==> config.mk <==
export PLATFORM = asap7
export DESIGN_NAME = mem_byte_arbiter
export DESIGN_NICKNAME = d
export VERILOG_FILES = /design/src/rtl/mem_byte_arbiter.sv
export SDC_FILE = /design/constraint.sdc
export NUM_CORES = 1
export LEC_CHECK = 0
export ABC_CLOCK_PERIOD_IN_PS = 400
export BUFFER_PORTS_ARGS = -buffer_cell BUFx2_ASAP7_75t_R
export CAP_MARGIN = 10
export CORE_MARGIN = 2
export CORE_UTILIZATION = 45
export CORNER = BC
export DETAILED_ROUTE_END_ITERATION = 8
export PLACE_DENSITY = 0.74
export SYNTH_ARGS = -nofsm -noshare
export SYNTH_HDL_FRONTEND = slang
export SYNTH_SLANG_ARGS = --single-unit
export TNS_END_PERCENT = 30
==> constraint.sdc <==
# times in ps, capacitances in fF
create_clock -name clock -period 400 [get_ports clock]
set_input_delay 80 -clock clock [delete_from_list [all_inputs] [get_ports clock]]
set_output_delay 80 -clock clock [all_outputs]
set_load 2 [all_outputs]
==> src/rtl/mem_byte_arbiter.sv <==
// Round-robin arbiter that serialises fetch and data accesses onto a byte-wide
// RAM, one little-endian byte per cycle, and reassembles read words.
module mem_byte_arbiter #(
    parameter int AW = 16
) (
    input  logic          clock,
    input  logic          reset,
    input  logic          if_req,
    input  logic [AW-1:0] if_addr,
    output logic          if_done,
    output logic [31:0]   if_rdata,
    input  logic          d_req,
    input  logic          d_we,
    input  logic [1:0]    d_size,
    input  logic [AW-1:0] d_addr,
    input  logic [31:0]   d_wdata,
    output logic          d_done,
    output logic [31:0]   d_rdata,
    output logic          d_err,
    output logic          mem_en,
    output logic          mem_we,
    output logic [AW-1:0] mem_addr,
    output logic [7:0]    mem_wdata,
    input  logic [7:0]    mem_rdata,
    output logic          busy
);

    typedef enum logic [1:0] {
        IDLE = 2'd0,
        XFER = 2'd1,
        WAIT = 2'd2,
        DONE = 2'd3
    } state_t;

    function automatic logic [7:0] byte_of(input logic [31:0] w, input logic [1:0] i);
        case (i)
            2'd0:    byte_of = w[7:0];
            2'd1:    byte_of = w[15:8];
            2'd2:    byte_of = w[23:16];
            default: byte_of = w[31:24];
        endcase
    endfunction

    function automatic logic [31:0] put_byte(input logic [31:0] w, input logic [1:0] i,
                                             input logic [7:0] b);
        logic [31:0] r;
        r = w;
        case (i)
            2'd0:    r[7:0]   = b;
            2'd1:    r[15:8]  = b;
            2'd2:    r[23:16] = b;
            default: r[31:24] = b;
        endcase
        return r;
    endfunction

    state_t        state_r, state_s;
    logic          owner_r, owner_s;        // 1 = data port owns the transfer
    logic          last_r, last_s;          // 1 = data port was granted last
    logic [AW-1:0] base_r, base_s;
    logic          we_r, we_s;
    logic [31:0]   wdata_r, wdata_s;
    logic [2:0]    n_r, n_s;
    logic [1:0]    idx_r, idx_s;
    logic [31:0]   asm_r, asm_s;
    logic [31:0]   if_rdata_r, if_rdata_s;
    logic [31:0]   d_rdata_r, d_rdata_s;
    logic          if_done_r, d_done_r, d_err_r, err_s, busy_r;
    logic          mem_en_r, mem_en_s, mem_we_r, mem_we_s;
    logic [AW-1:0] mem_addr_r, mem_addr_s;
    logic [7:0]    mem_wdata_r, mem_wdata_s;
    logic          grant_data_s;
    logic [2:0]    nm1_s;

    // Next-state, datapath and registered-output computation.
    always_comb begin
        state_s     = state_r;
        owner_s     = owner_r;
        last_s      = last_r;
        base_s      = base_r;
        we_s        = we_r;
        wdata_s     = wdata_r;
        n_s         = n_r;
        idx_s       = idx_r;
        asm_s       = asm_r;
        if_rdata_s  = if_rdata_r;
        d_rdata_s   = d_rdata_r;
        err_s       = 1'b0;
        mem_en_s    = 1'b0;
        mem_we_s    = 1'b0;
        mem_addr_s  = mem_addr_r;
        mem_wdata_s = mem_wdata_r;
        nm1_s       = n_r - 3'd1;
        grant_data_s = d_req && (!if_req || !last_r);
        case (state_r)
            IDLE: begin
                if (if_req || d_req) begin
                    owner_s = grant_data_s;
                    last_s  = grant_data_s;
                    idx_s   = 2'd0;
                    asm_s   = 32'd0;
                    if (grant_data_s) begin
                        base_s  = d_addr;
                        we_s    = d_we;
                        wdata_s = d_wdata;
                        case (d_size)
                            2'd0:    n_s = 3'd1;
                            2'd1:    n_s = 3'd2;
                            default: n_s = 3'd4;
                        endcase
                    end else begin
                        base_s  = if_addr;
                        we_s    = 1'b0;
                        wdata_s = 32'd0;
                        n_s     = 3'd4;
                    end
                    if (grant_data_s && (d_size == 2'd3)) begin
                        state_s = DONE;
                        err_s   = 1'b1;
                    end else begin
                        state_s     = XFER;
                        mem_en_s    = 1'b1;
                        mem_we_s    = we_s;
                        mem_addr_s  = base_s;
                        mem_wdata_s = byte_of(wdata_s, 2'd0);
                    end
                end else begin
                    state_s = IDLE;
                end
            end
            XFER: begin
                // The byte requested last cycle is on mem_rdata now.
                if (!we_r && (idx_r != 2'd0)) begin
                    asm_s = put_byte(asm_r, idx_r - 2'd1, mem_rdata);
                end else begin
                    asm_s = asm_r;
                end
                if ({1'b0, idx_r} == nm1_s) begin
                    state_s = we_r ? DONE : WAIT;
                end else begin
                    idx_s       = idx_r + 2'd1;
                    mem_en_s    = 1'b1;
                    mem_we_s    = we_r;
                    mem_addr_s  = base_r + {{(AW-2){1'b0}}, idx_s};
                    mem_wdata_s = byte_of(wdata_r, idx_s);
                end
            end
            WAIT: begin
                asm_s   = put_byte(asm_r, nm1_s[1:0], mem_rdata);
                state_s = DONE;
                if (owner_r) begin
                    d_rdata_s = asm_s;
                end else begin
                    if_rdata_s = asm_s;
                end
            end
            DONE: begin
                state_s = IDLE;
            end
            default: begin
                state_s = IDLE;
            end
        endcase
    end

    // State, datapath and output registers.
    always_ff @(posedge clock or negedge reset) begin
        if (!reset) begin
            state_r     <= IDLE;
            owner_r     <= 1'b0;
            last_r      <= 1'b1;
            base_r      <= '0;
            we_r        <= 1'b0;
            wdata_r     <= 32'd0;
            n_r         <= 3'd0;
            idx_r       <= 2'd0;
            asm_r       <= 32'd0;
            if_rdata_r  <= 32'd0;
            d_rdata_r   <= 32'd0;
            if_done_r   <= 1'b0;
            d_done_r    <= 1'b0;
            d_err_r     <= 1'b0;
            busy_r      <= 1'b0;
            mem_en_r    <= 1'b0;
            mem_we_r    <= 1'b0;
            mem_addr_r  <= '0;
            mem_wdata_r <= 8'd0;
        end else begin
            state_r     <= state_s;
            owner_r     <= owner_s;
            last_r      <= last_s;
            base_r      <= base_s;
            we_r        <= we_s;
            wdata_r     <= wdata_s;
            n_r         <= n_s;
            idx_r       <= idx_s;
            asm_r       <= asm_s;
            if_rdata_r  <= if_rdata_s;
            d_rdata_r   <= d_rdata_s;
            if_done_r   <= (state_s == DONE) && !owner_s;
            d_done_r    <= (state_s == DONE) && owner_s;
            d_err_r     <= err_s;
            busy_r      <= (state_s != IDLE);
            mem_en_r    <= mem_en_s;
            mem_we_r    <= mem_we_s;
            mem_addr_r  <= mem_addr_s;
            mem_wdata_r <= mem_wdata_s;
        end
    end

    assign if_done   = if_done_r;
    assign if_rdata  = if_rdata_r;
    assign d_done    = d_done_r;
    assign d_rdata   = d_rdata_r;
    assign d_err     = d_err_r;
    assign mem_en    = mem_en_r;
    assign mem_we    = mem_we_r;
    assign mem_addr  = mem_addr_r;
    assign mem_wdata = mem_wdata_r;
    assign busy      = busy_r;

endmodule
==> metrics.md, run 1 <==
| Metric | Value |
|---|---|
| Routed length on M3 | 1.547 mm |
| Worst slack at placement | 80.61 ps |
| Avg Cell Area, Syn | 0.1417 sq um |
| Io pins | 173 |
| Sum of buffers and inverters on the critical path | 2 |
| CP max stage delay | 81 ps |
| ANT cells | 0 |
| Wire length per cell | 2.231 um |
| Post-synth top flop | DFFASRHQNx1 |
| RSZ-0062 raised after global routing | no |
| Yosys Warn Count | 1 |
| Overflow left after global routing | 0 |
| DR pass1 iterations | 4 |
| Design area | 165.5 sq um |
| Gpl congestion | 0.5626 |
| Slew headroom | 0.5083 |
| M2 wire length | 1.177 mm |
| Final core occ | 0.5491 |
| Share of layout cells above drive strength 1 | 0.3252 |
| Sequential area share after synthesis | 0.5054 |
| Clock share of power | 0.148 |
| IO Port Bufs | 172 |
| Final min period | 328.5 ps |
| Achievable frequency | 3.044 GHz |
| Synth area leader | DFFASRHQNx1 |
| Hold depth | 2 |
| Largest net degree at the start of global routing | 79 |
| Vias in the first global route | 8,785 |
| # setup viols final | 0 |
| Synth Instances | 974 |
| Area fraction of the dominant cell type after synthesis | 0.5054 |
| H-tree depth | 4 |
| Fin cells | 1,444 |
| CTS Hold Buffers Added | 0 |
| Slew Limit Fails | 0 |
| Skew-Pair Late Insertion Delay | 66 ps |
| P_int | 2.457 mW |
| CTS clk-pin slew, worst paths | 17 ps |
| Maximum vdd drop | 0.007267 V |
| DP HPWL | 2.387 mm |
| Kind of end point of the critical path | flip-flop |
| Dominant cells by area after synthesis | DFFASRHQNx1 (51%), OA21x2 (7.5%), NAND2x1 (6.6%) |
| Max stage delay cell, worst path | DFFASRHQNx1 |
| Post-CTS Setup Inserts | 0 |
| Resize count post-CTS | 0 |
| Max-Cap Viols | 0 |
| Die area | 462.7 sq um |
| Async set-reset flop share out of synthesis | 1.000 |
| Drt total wl | 3.222 mm |
| CP top delay family | compound AO/OA/AOI/OAI gates |
| Hold Fails Final Rpt | 0 |
| Most frequent cells in the layout | DFFASRHQNx1 (184), TIEHIx1 (184), BUFx2 (171), INVx1 (167), NAND2x1 (104) |
| Crit path depth | 7 |
| DRC | 0 |
| Worst EP required | 448 ps |
| Num CTS Buffers | 17 |
| Crit path setup slack, layout | 71.51 ps |
| CTS max path bufs | 2 |
| Number of core rows | 64 |
| Post-synth design cell area | 138.0 sq um |
| Die Wd | 21.51 um |
| Via count | 10,013 |
| Pleak | 77.60 nW |
| Initial core utilization | 0.4579 |
| P_sw | 1.541 mW |
| Initial detailed-routing violation count | 441 |
| R2r worst-path depth | 7 |
| Antenna violation net count after detailed routing | 0 |
| Status | complete, no violations |
| WS Path Type | flip-flop to flip-flop |
| WL M4 | 425 um |
| Critical Path Start Type | flip-flop |
| Area after DPL | 159.0 sq um |
| Worst-margin pin slew | 157.3 ps |
| Hold Crit Class | input pin to flip-flop |
| First-pass GRT wire length | 4.926 mm |
| Crit path max fanout | 19 |
| Worst Clk Skew | 5.425 ps |
| Yosys reg bits | 184 |
| CTS tree | done |
| Root buffer cell | BUFx4 |
| Total power | 3.998 mW |
| Sw Ratio | 0.3855 |
| Seq pwr share | 0.354 |
| WHS | 26.94 ps |
| Routed vias/inst | 6.934 |
| Core footprint | 301.4 sq um |
| Tot GR Track Use | 0.08333 |
| Worst-path cell chain | INVx1 > AND3x1 > OA211x2 > OA31x2 > BUFx3 > AO221x1 > OA21x2 |
| Area delta synth->final | 19.94% |
| Pwr/cell area | 24,150 nW/um^2 |
| Final Cycle Share | 0.8212 |
| Placed Cells | 1,412 |
| Die H | 21.51 um |
| Clk sinks | 184 |
| Cell variety after synth | 40 |
| Nets | 1,383 |
| CP arrival | 377 ps |
| Setup TNS Final | 0 ps |
| Combinational share of power | 0.498 |
## final timing paths
| path | startpoint | end | slack (ps) |
|---|---|---|---|
| max in group asynchronous | reset | mem_wdata[7] | 263 |
| hold / removal | d_wdata[13] | wdata_r[13] | 27 |
| setup reg to reg | n_r[1] | mem_addr[10] | 72 |
| setup / recovery | n_r[1] | mem_addr[10] | 72 |
| hold reg to reg | d_rdata[16] | d_rdata[16] | 39 |
| min in group asynchronous | reset | asm_r[18] | 35 |
## per-layer routing
metal  up-vias  share of wire  track usage
M1        3700              -            -
M2        5572           0.37       0.1931
M3         664           0.48       0.1613
M4          77           0.13      0.03652
M5           0          0.022      0.01783
M6           0              0            0
M7           -              0            0
## power by group through the flow
stage,Clock [mW],Combinational (mW),Sequential (mW)
5_1_grt,0.618,2.09,1.44
3_5_place_dp,0,2.00,1.43
3_3_place_gp,0,1.98,1.43
6_report,0.590,1.99,1.42
2_1_floorplan,0,1.67,1.37
4_1_cts,0.596,2.00,1.42
## area by class of cell
class	instances	area, sq um
Tap cell	128	3.732
Tie cell	184	8.048
Timing Repair Buffer	186	13.91
Clock buffer	19	3.776
Sequential cell	184	69.75
Clock inverter	13	2.712
Fill cell	1596	135.9
Inverter	170	7.494
Multi-Input combinational cell	560	56.09
## synth_stat cells, drive strengths merged (2+ instances only)
cell type / number
OAI22: 8
OR3: 16
AO22: 16
INV: 170
AND3: 48
OR4: 2
OA21: 101
OR2: 13
DFFASRHQN: 184
AND2: 43
OR5: 2
XOR2: 5
AO32: 29
NAND2: 104
NOR2: 13
AO221: 6
AO21: 81
OA211: 38
OAI21: 12
AOI21: 17
BUF: 59
## flip-flops by register name (all words and copies together), names as in the netlist, 2 cells and up
| signal | cells |
|---|---|
| asm_r | 32 |
| d_rdata | 32 |
| if_rdata | 32 |
| wdata_r | 32 |
| base_r | 16 |
| mem_addr | 16 |
| mem_wdata | 8 |
| n_r | 3 |
| idx_r | 2 |
| state_r | 2 |
## worst register-to-register path, stage by stage, from the launching register on
cell         delay, ps
DFFASRHQNx1         81
INVx1               54
AND3x1              26
OA211x2             23
OA31x2              47
BUFx3               41
AO221x1             25
OA21x2              16
## cell families (layout without fill, tap and decap cells)
| group | count (synthesis) | in the layout | share of synthesized area |
|---|---|---|---|
| AOI/OAI and AO/OA | 311 | 311 | 0.2414 |
| and+or+nand+nor | 243 | 243 | 0.1577 |
| buffers and inverters | 229 | 388 | 0.08780 |
| DFF | 184 | 184 | 0.5054 |
| xor gates and xnor gates | 5 | 5 | 0.005811 |
| adders and majority gates | 1 | 1 | 0.001479 |
| other | 1 | 184 | 0.0003170 |
No activity file was read; power rests on OpenSTA's default activity.
==> run 2: changes to the inputs <==
ABC_CLOCK_PERIOD_IN_PS = 324   (was 400)
clock period = 324 ps   (was 400 ps; I/O delays follow)
==> metrics.md, run 2 (synthesis gave the netlist of run 1 again) <==
| Metric | Value |
|---|---|
| Status | complete, no violations |
| Overflow left after global routing | 0 (unchanged) |
| GRT Max-Usage Layer | M2 |
| CTS clk-pin slew, worst paths | 21 ps (+4 ps) |
| Routed length on M3 | 1.547 mm (unchanged) |
| Worst-margin pin slew | 156.0 ps (-1.293 ps) |
| Achievable frequency | 3.185 GHz (+4.6%) |
| Io pins | 173 (unchanged) |
| Design area | 166.9 sq um (+0.83%) |
| # setup viols final | 0 (unchanged) |
| DP HPWL | 2.376 mm (-0.43%) |
| CTS Hold Buffers Added | 0 (unchanged) |
| Largest net degree at the start of global routing | 79 (unchanged) |
| Nets | 1,394 (+0.80%) |
| Skew-Pair Late Insertion Delay | 66 ps (about the same) |
| Crit path max fanout | 6 (-13) |
| Final Cycle Share | 0.9692 (+0.1479) |
| Pleak | 78.85 nW (+1.6%) |
| Gpl congestion | 0.5700 (+1.3%) |
| CP max stage delay | 52 ps (-29 ps) |
| DRC | 0 (unchanged) |
| WL M4 | 452 um (+6.4%) |
| Pwr/cell area | 29,860 nW/um^2 (+24%) |
| Root buffer cell | BUFx4 |
| Worst slack at placement | 21.51 ps (-59.10 ps) |
| Via count | 10,247 (+2.3%) |
| First-pass GRT wire length | 4.989 mm (+1.3%) |
| IO Port Bufs | 172 (unchanged) |
| Drt total wl | 3.274 mm (+1.6%) |
| Die H | 21.51 um (unchanged) |
| Num CTS Buffers | 17 (unchanged) |
| Initial core utilization | 0.4579 (unchanged) |
| Worst EP required | 373 ps (-76 ps) |
| CTS max path bufs | 2 (unchanged) |
| Routed vias/inst | 7.043 (+1.6%) |
| Vias in the first global route | 9,059 (+3.1%) |
| Post-CTS Setup Inserts | 0 (unchanged) |
| Resize count post-CTS | 0 (unchanged) |
| M2 wire length | 1.189 mm (+1.0%) |
| Initial detailed-routing violation count | 285 (-35%) |
| M2 Usage GRT | 0.1974 (+0.004246) |
| Wire length per cell | 2.250 um (+0.85%) |
| Hold Fails Final Rpt | 0 (unchanged) |
| Clk sinks | 184 (unchanged) |
| ANT cells | 0 (unchanged) |
| Critical Path Start Type | flip-flop |
| CP arrival | 363 ps (-14 ps) |
| M4 Usage GRT | 0.03761 (+0.001094) |
| Worst-path cell chain | BUFx3 > NAND2x1 > NAND2x1 > FAx1 > OR5x2 > OR3x2 > OR3x1 > XOR2x2 > OA21x2 > OA21x2 |
| Share of layout cells above drive strength 1 | 0.3308 (+0.005593) |
| CTS tree | done |
| Core footprint | 301.4 sq um (unchanged) |
| Area delta synth->final | 20.93% |
| Slew headroom | 0.5124 (+0.004042) |
| Maximum vdd drop | 0.008194 V (+13%) |
| Fill count | 1,599 (+0.19%) |
| Number of core rows | 64 (unchanged) |
| WS Path Type | flip-flop to flip-flop |
| Setup TNS Final | 0 ps (unchanged) |
| Tot GR Track Use | 0.08441 (+0.001080) |
| RSZ-0062 raised after global routing | no |
| Sum of buffers and inverters on the critical path | 1 (-1) |
| Max-Cap Viols | 0 (unchanged) |
| Area after DPL | 160.1 sq um (+0.68%) |
| CP top delay family | simple AND/OR/NAND/NOR gates |
| Die Wd | 21.51 um (unchanged) |
| Final min period | 314.0 ps (-14.48 ps) |
| M3 GRT Util | 0.1613 (unchanged) |
| Crit path setup slack, layout | 9.993 ps (-61.52 ps) |
| Worst Clk Skew | 6.709 ps (+1.284 ps) |
| Max stage delay cell, worst path | OR5x2 |
| Slew Limit Fails | 0 (unchanged) |
| Kind of end point of the critical path | flip-flop |
| H-tree depth | 4 (unchanged) |
| Antenna violation net count after detailed routing | 0 (unchanged) |
| Most frequent cells in the layout | DFFASRHQNx1 (184), TIEHIx1 (184), BUFx2 (171), INVx1 (167), NAND2x1 (104) |
| Die area | 462.7 sq um (unchanged) |
| DR pass1 iterations | 4 (unchanged) |
| Hold Crit Class | input pin to flip-flop |
==> run 2: cell count changes in the layout (fill, tap and decap cells not counted), sizes merged <==
cell     change
INV          -1
BUF         +11
CKINVDC      +1
==> run 2: final cells by class <==
| cell class | count | area [sq um] | area share |
|---|---|---|---|
| clock buffer | 19 | 3.835 | 0.02298 |
| clock inverter | 13 | 2.945 | 0.01765 |
| inverter | 170 | 7.494 | 0.04491 |
| multi-input combinational | 560 | 56.09 | 0.3361 |
| sequential | 184 | 69.75 | 0.4180 |
| tap | 128 | 3.732 | 0.02237 |
| tie | 184 | 8.048 | 0.04823 |
| timing repair buffer | 197 | 14.99 | 0.08981 |
==> run 2: worst paths after layout <==
| kind | cells past startpoint | end | slack [ps] | from |
|---|---|---|---|---|
| setup / recovery | 10 | mem_addr[15] | 10 | idx_r[1] |
| hold / removal | 2 | wdata_r[31] | 10 | d_wdata[31] |
| setup reg to reg | 10 | mem_addr[15] | 10 | idx_r[1] |
| hold reg to reg | 1 | d_rdata[23] | 39 | d_rdata[23] |
| max in group asynchronous | 2 | d_rdata[3] | 203 | reset |
| min in group asynchronous | 1 | d_rdata[23] | 10 | reset |
==> run 2: per-layer routing <==
layer | vias to the layer above | share of wire
M1 | 3722 | -
M4 | 97 | 0.14
M2 | 5657 | 0.36
M6 | 0 | 0
M5 | 0 | 0.026
M7 | - | 0
M3 | 771 | 0.47
==> run 2: metrics by stage <==
step / utilization / instances / total power [mW] / hold WS, ps
final: 0.5537 / 1455 / 4.983 / 9.869
after global routing: 0.5537 / 1455 / 5.161 / 5.732
after CTS: 0.5537 / 1455 / 5.001 / 11.31
after detailed placement: 0.5312 / 1423 / 4.266 / 39.51
after global placement: 0.5312 / 1423 / 4.241 / 39.27
after floorplan: - / 1157 / 3.759 / 38.04
==> run 2: report_power, final <==
part           total [mW]  leakage (nW)  internal [mW]  switching (mW)
logic                2.51          52.7           1.26            1.25
clock network       0.742          4.85          0.369           0.373
registers            1.73          21.3           1.43           0.294
==> run 3: changes to the inputs <==
PLACE_DENSITY = not set   (was 0.74)
PLACE_DENSITY_LB_ADDON = 0.3   (was not set)
==> metrics.md, run 3 (synthesis gave the netlist of run 1 again) <==
| Metric | Value |
|---|---|
| Number of core rows | 64 (unchanged) |
| Max stage delay cell, worst path | DFFASRHQNx1 |
| Achievable frequency | 3.187 GHz (about the same) |
| Die Wd | 21.51 um (unchanged) |
| Most frequent cells in the layout | DFFASRHQNx1 (184), TIEHIx1 (184), BUFx2 (171), INVx1 (167), NAND2x1 (104) |
| Worst-path cell chain | INVx3 > NAND2x1 > NAND2x1 > FAx1 > OR5x2 > OR3x2 > OR3x1 > XOR2x2 > OA21x2 > OA21x2 |
| Pwr/cell area | 29,640 nW/um^2 (-0.72%) |
| Hold Crit Class | input pin to async pin |
| Via count | 9,942 (-3.0%) |
| First-pass GRT wire length | 4.909 mm (-1.6%) |
| Final Cycle Share | 0.9685 (about the same) |
| WHS | 12.25 ps (+2.382 ps) |
| Final min period | 313.8 ps (-0.2088 ps) |
| Share of layout cells above drive strength 1 | 0.3318 (+0.001007) |
| Die H | 21.51 um (unchanged) |
| Maximum vdd drop | 0.008024 V (-2.1%) |
| RSZ-0062 raised after global routing | no |
| Final core occ | 0.5544 (+0.0006770) |
| WS Path Type | flip-flop to flip-flop |
| Setup TNS Final | 0 ps (unchanged) |
| Post-CTS Setup Inserts | 0 (unchanged) |
| Area delta synth->final | 21.08% |
| Placed Cells | 1,424 (+0.070%) |
| Clk sinks | 184 (unchanged) |
| Antenna violation net count after detailed routing | 0 (unchanged) |
| Max-Cap Viols | 0 (unchanged) |
| Slew Limit Fails | 0 (unchanged) |
| IO Port Bufs | 172 (unchanged) |
| R2r worst-path depth | 10 (unchanged) |
| Status | complete, no violations |
| Hold Fails Final Rpt | 0 (unchanged) |
| Gpl congestion | 0.5590 (-1.9%) |
| Overflow left after global routing | 0 (unchanged) |
| Num CTS Buffers | 17 (unchanged) |
| Crit path max fanout | 6 (unchanged) |
| CP top delay family | simple AND/OR/NAND/NOR gates |
| Vias in the first global route | 8,952 (-1.2%) |
| Area after DPL | 160.2 sq um (about the same) |
| DP HPWL | 2.378 mm (about the same) |
| Drt total wl | 3.199 mm (-2.3%) |
| Fin cells | 1,457 (+0.14%) |
| Tot GR Track Use | 0.08298 (-0.001437) |
| Die area | 462.7 sq um (unchanged) |
| Io pins | 173 (unchanged) |
| Core footprint | 301.4 sq um (unchanged) |
| Pleak | 78.95 nW (+0.13%) |
| Worst Clk Skew | 5.426 ps (-1.284 ps) |
| Wire length per cell | 2.196 um (-2.4%) |
| Critical Path Start Type | flip-flop |
| Routed vias/inst | 6.824 (-3.1%) |
| Design area | 167.1 sq um (+0.12%) |
| CTS tree | done |
| Skew-Pair Late Insertion Delay | 65 ps (about the same) |
| Worst-margin pin slew | 201.8 ps (+45.76 ps) |
| Total power | 4.953 mW (-0.60%) |
| CP max stage delay | 55 ps (+3 ps) |
| DR pass1 iterations | 4 (unchanged) |
| Kind of end point of the critical path | flip-flop |
| Sum of buffers and inverters on the critical path | 1 (unchanged) |
| Initial core utilization | 0.4579 (unchanged) |
| Crit path depth | 10 (unchanged) |
| # setup viols final | 0 (unchanged) |
| H-tree depth | 4 (unchanged) |
| CP arrival | 362 ps (about the same) |
| Worst slack at placement | 11.86 ps (-9.648 ps) |
| Largest net degree at the start of global routing | 79 (unchanged) |
| Resize count post-CTS | 0 (unchanged) |
| Crit path setup slack, layout | 10.20 ps (+0.2088 ps) |
| Root buffer cell | BUFx4 |
| ANT cells | 0 (unchanged) |
| Nets | 1,396 (+0.14%) |
| CTS max path bufs | 2 (unchanged) |
| DRC | 0 (unchanged) |
| CTS Hold Buffers Added | 0 (unchanged) |
| CTS clk-pin slew, worst paths | 16 ps (-5 ps) |
| Initial detailed-routing violation count | 297 (+4.2%) |
| Worst EP required | 372 ps (about the same) |
| Slew headroom | 0.3694 (-0.1430) |
[run 3: cell types whose count changed in the layout (fill, tap and decap cells not counted)]
cell          previous run  this run
BUFx3                   21        23
CKINVDCx5p33             2         4
CKINVDCx6p67             5         4
INVx5                    3         2
BUFx12                   2         1
INVx3                    2         3
[run 3: final timing paths]
check,start,endpoint,slack [ps]
max,idx_r[0],mem_addr[15],10
min,reset,if_rdata[13],12
max reg2reg,idx_r[0],mem_addr[15],10
min reg2reg,if_rdata[23],if_rdata[23],40
max in group asynchronous,reset,asm_r[16],206
min in group clock,d_wdata[31],wdata_r[31],13
[run 3: worst reg2reg max path, stage by stage (launching register included)]
cell and delay [ps]:
DFFASRHQNx1 55, INVx3 16, NAND2x1 14, NAND2x1 16, FAx1 30, OR5x2 53
OR3x2 33, OR3x1 25, XOR2x2 26, OA21x2 15, OA21x2 15
[run 3: area by class of cell]
cell class | count | area [sq um]
well taps | 128 | 3.732
repair buffers | 199 | 15.16
clock buffers | 18 | 3.601
fillers | 1616 | 134.3
clock inverters | 14 | 3.208
inverters | 170 | 7.494
tie cells | 184 | 8.048
multi-input cells | 560 | 56.09
flip-flops and latches | 184 | 69.75
[run 3: per-layer routing]
layer | track usage | part of all wire | wire length (um)
M2 | 0.1875 | 0.36 | 1153
M3 | 0.1638 | 0.48 | 1529
M4 | 0.03248 | 0.13 | 414
M5 | 0.02270 | 0.032 | 102
M6 | 0 | 0 | 0
M7 | 0 | 0 | 0
[run 3: where the power goes]
part	total [mW]	internal (mW)	switching [mW]
Clock	0.722	0.349	0.373
Sequential	1.73	1.43	0.298
Combinational	2.50	1.26	1.24
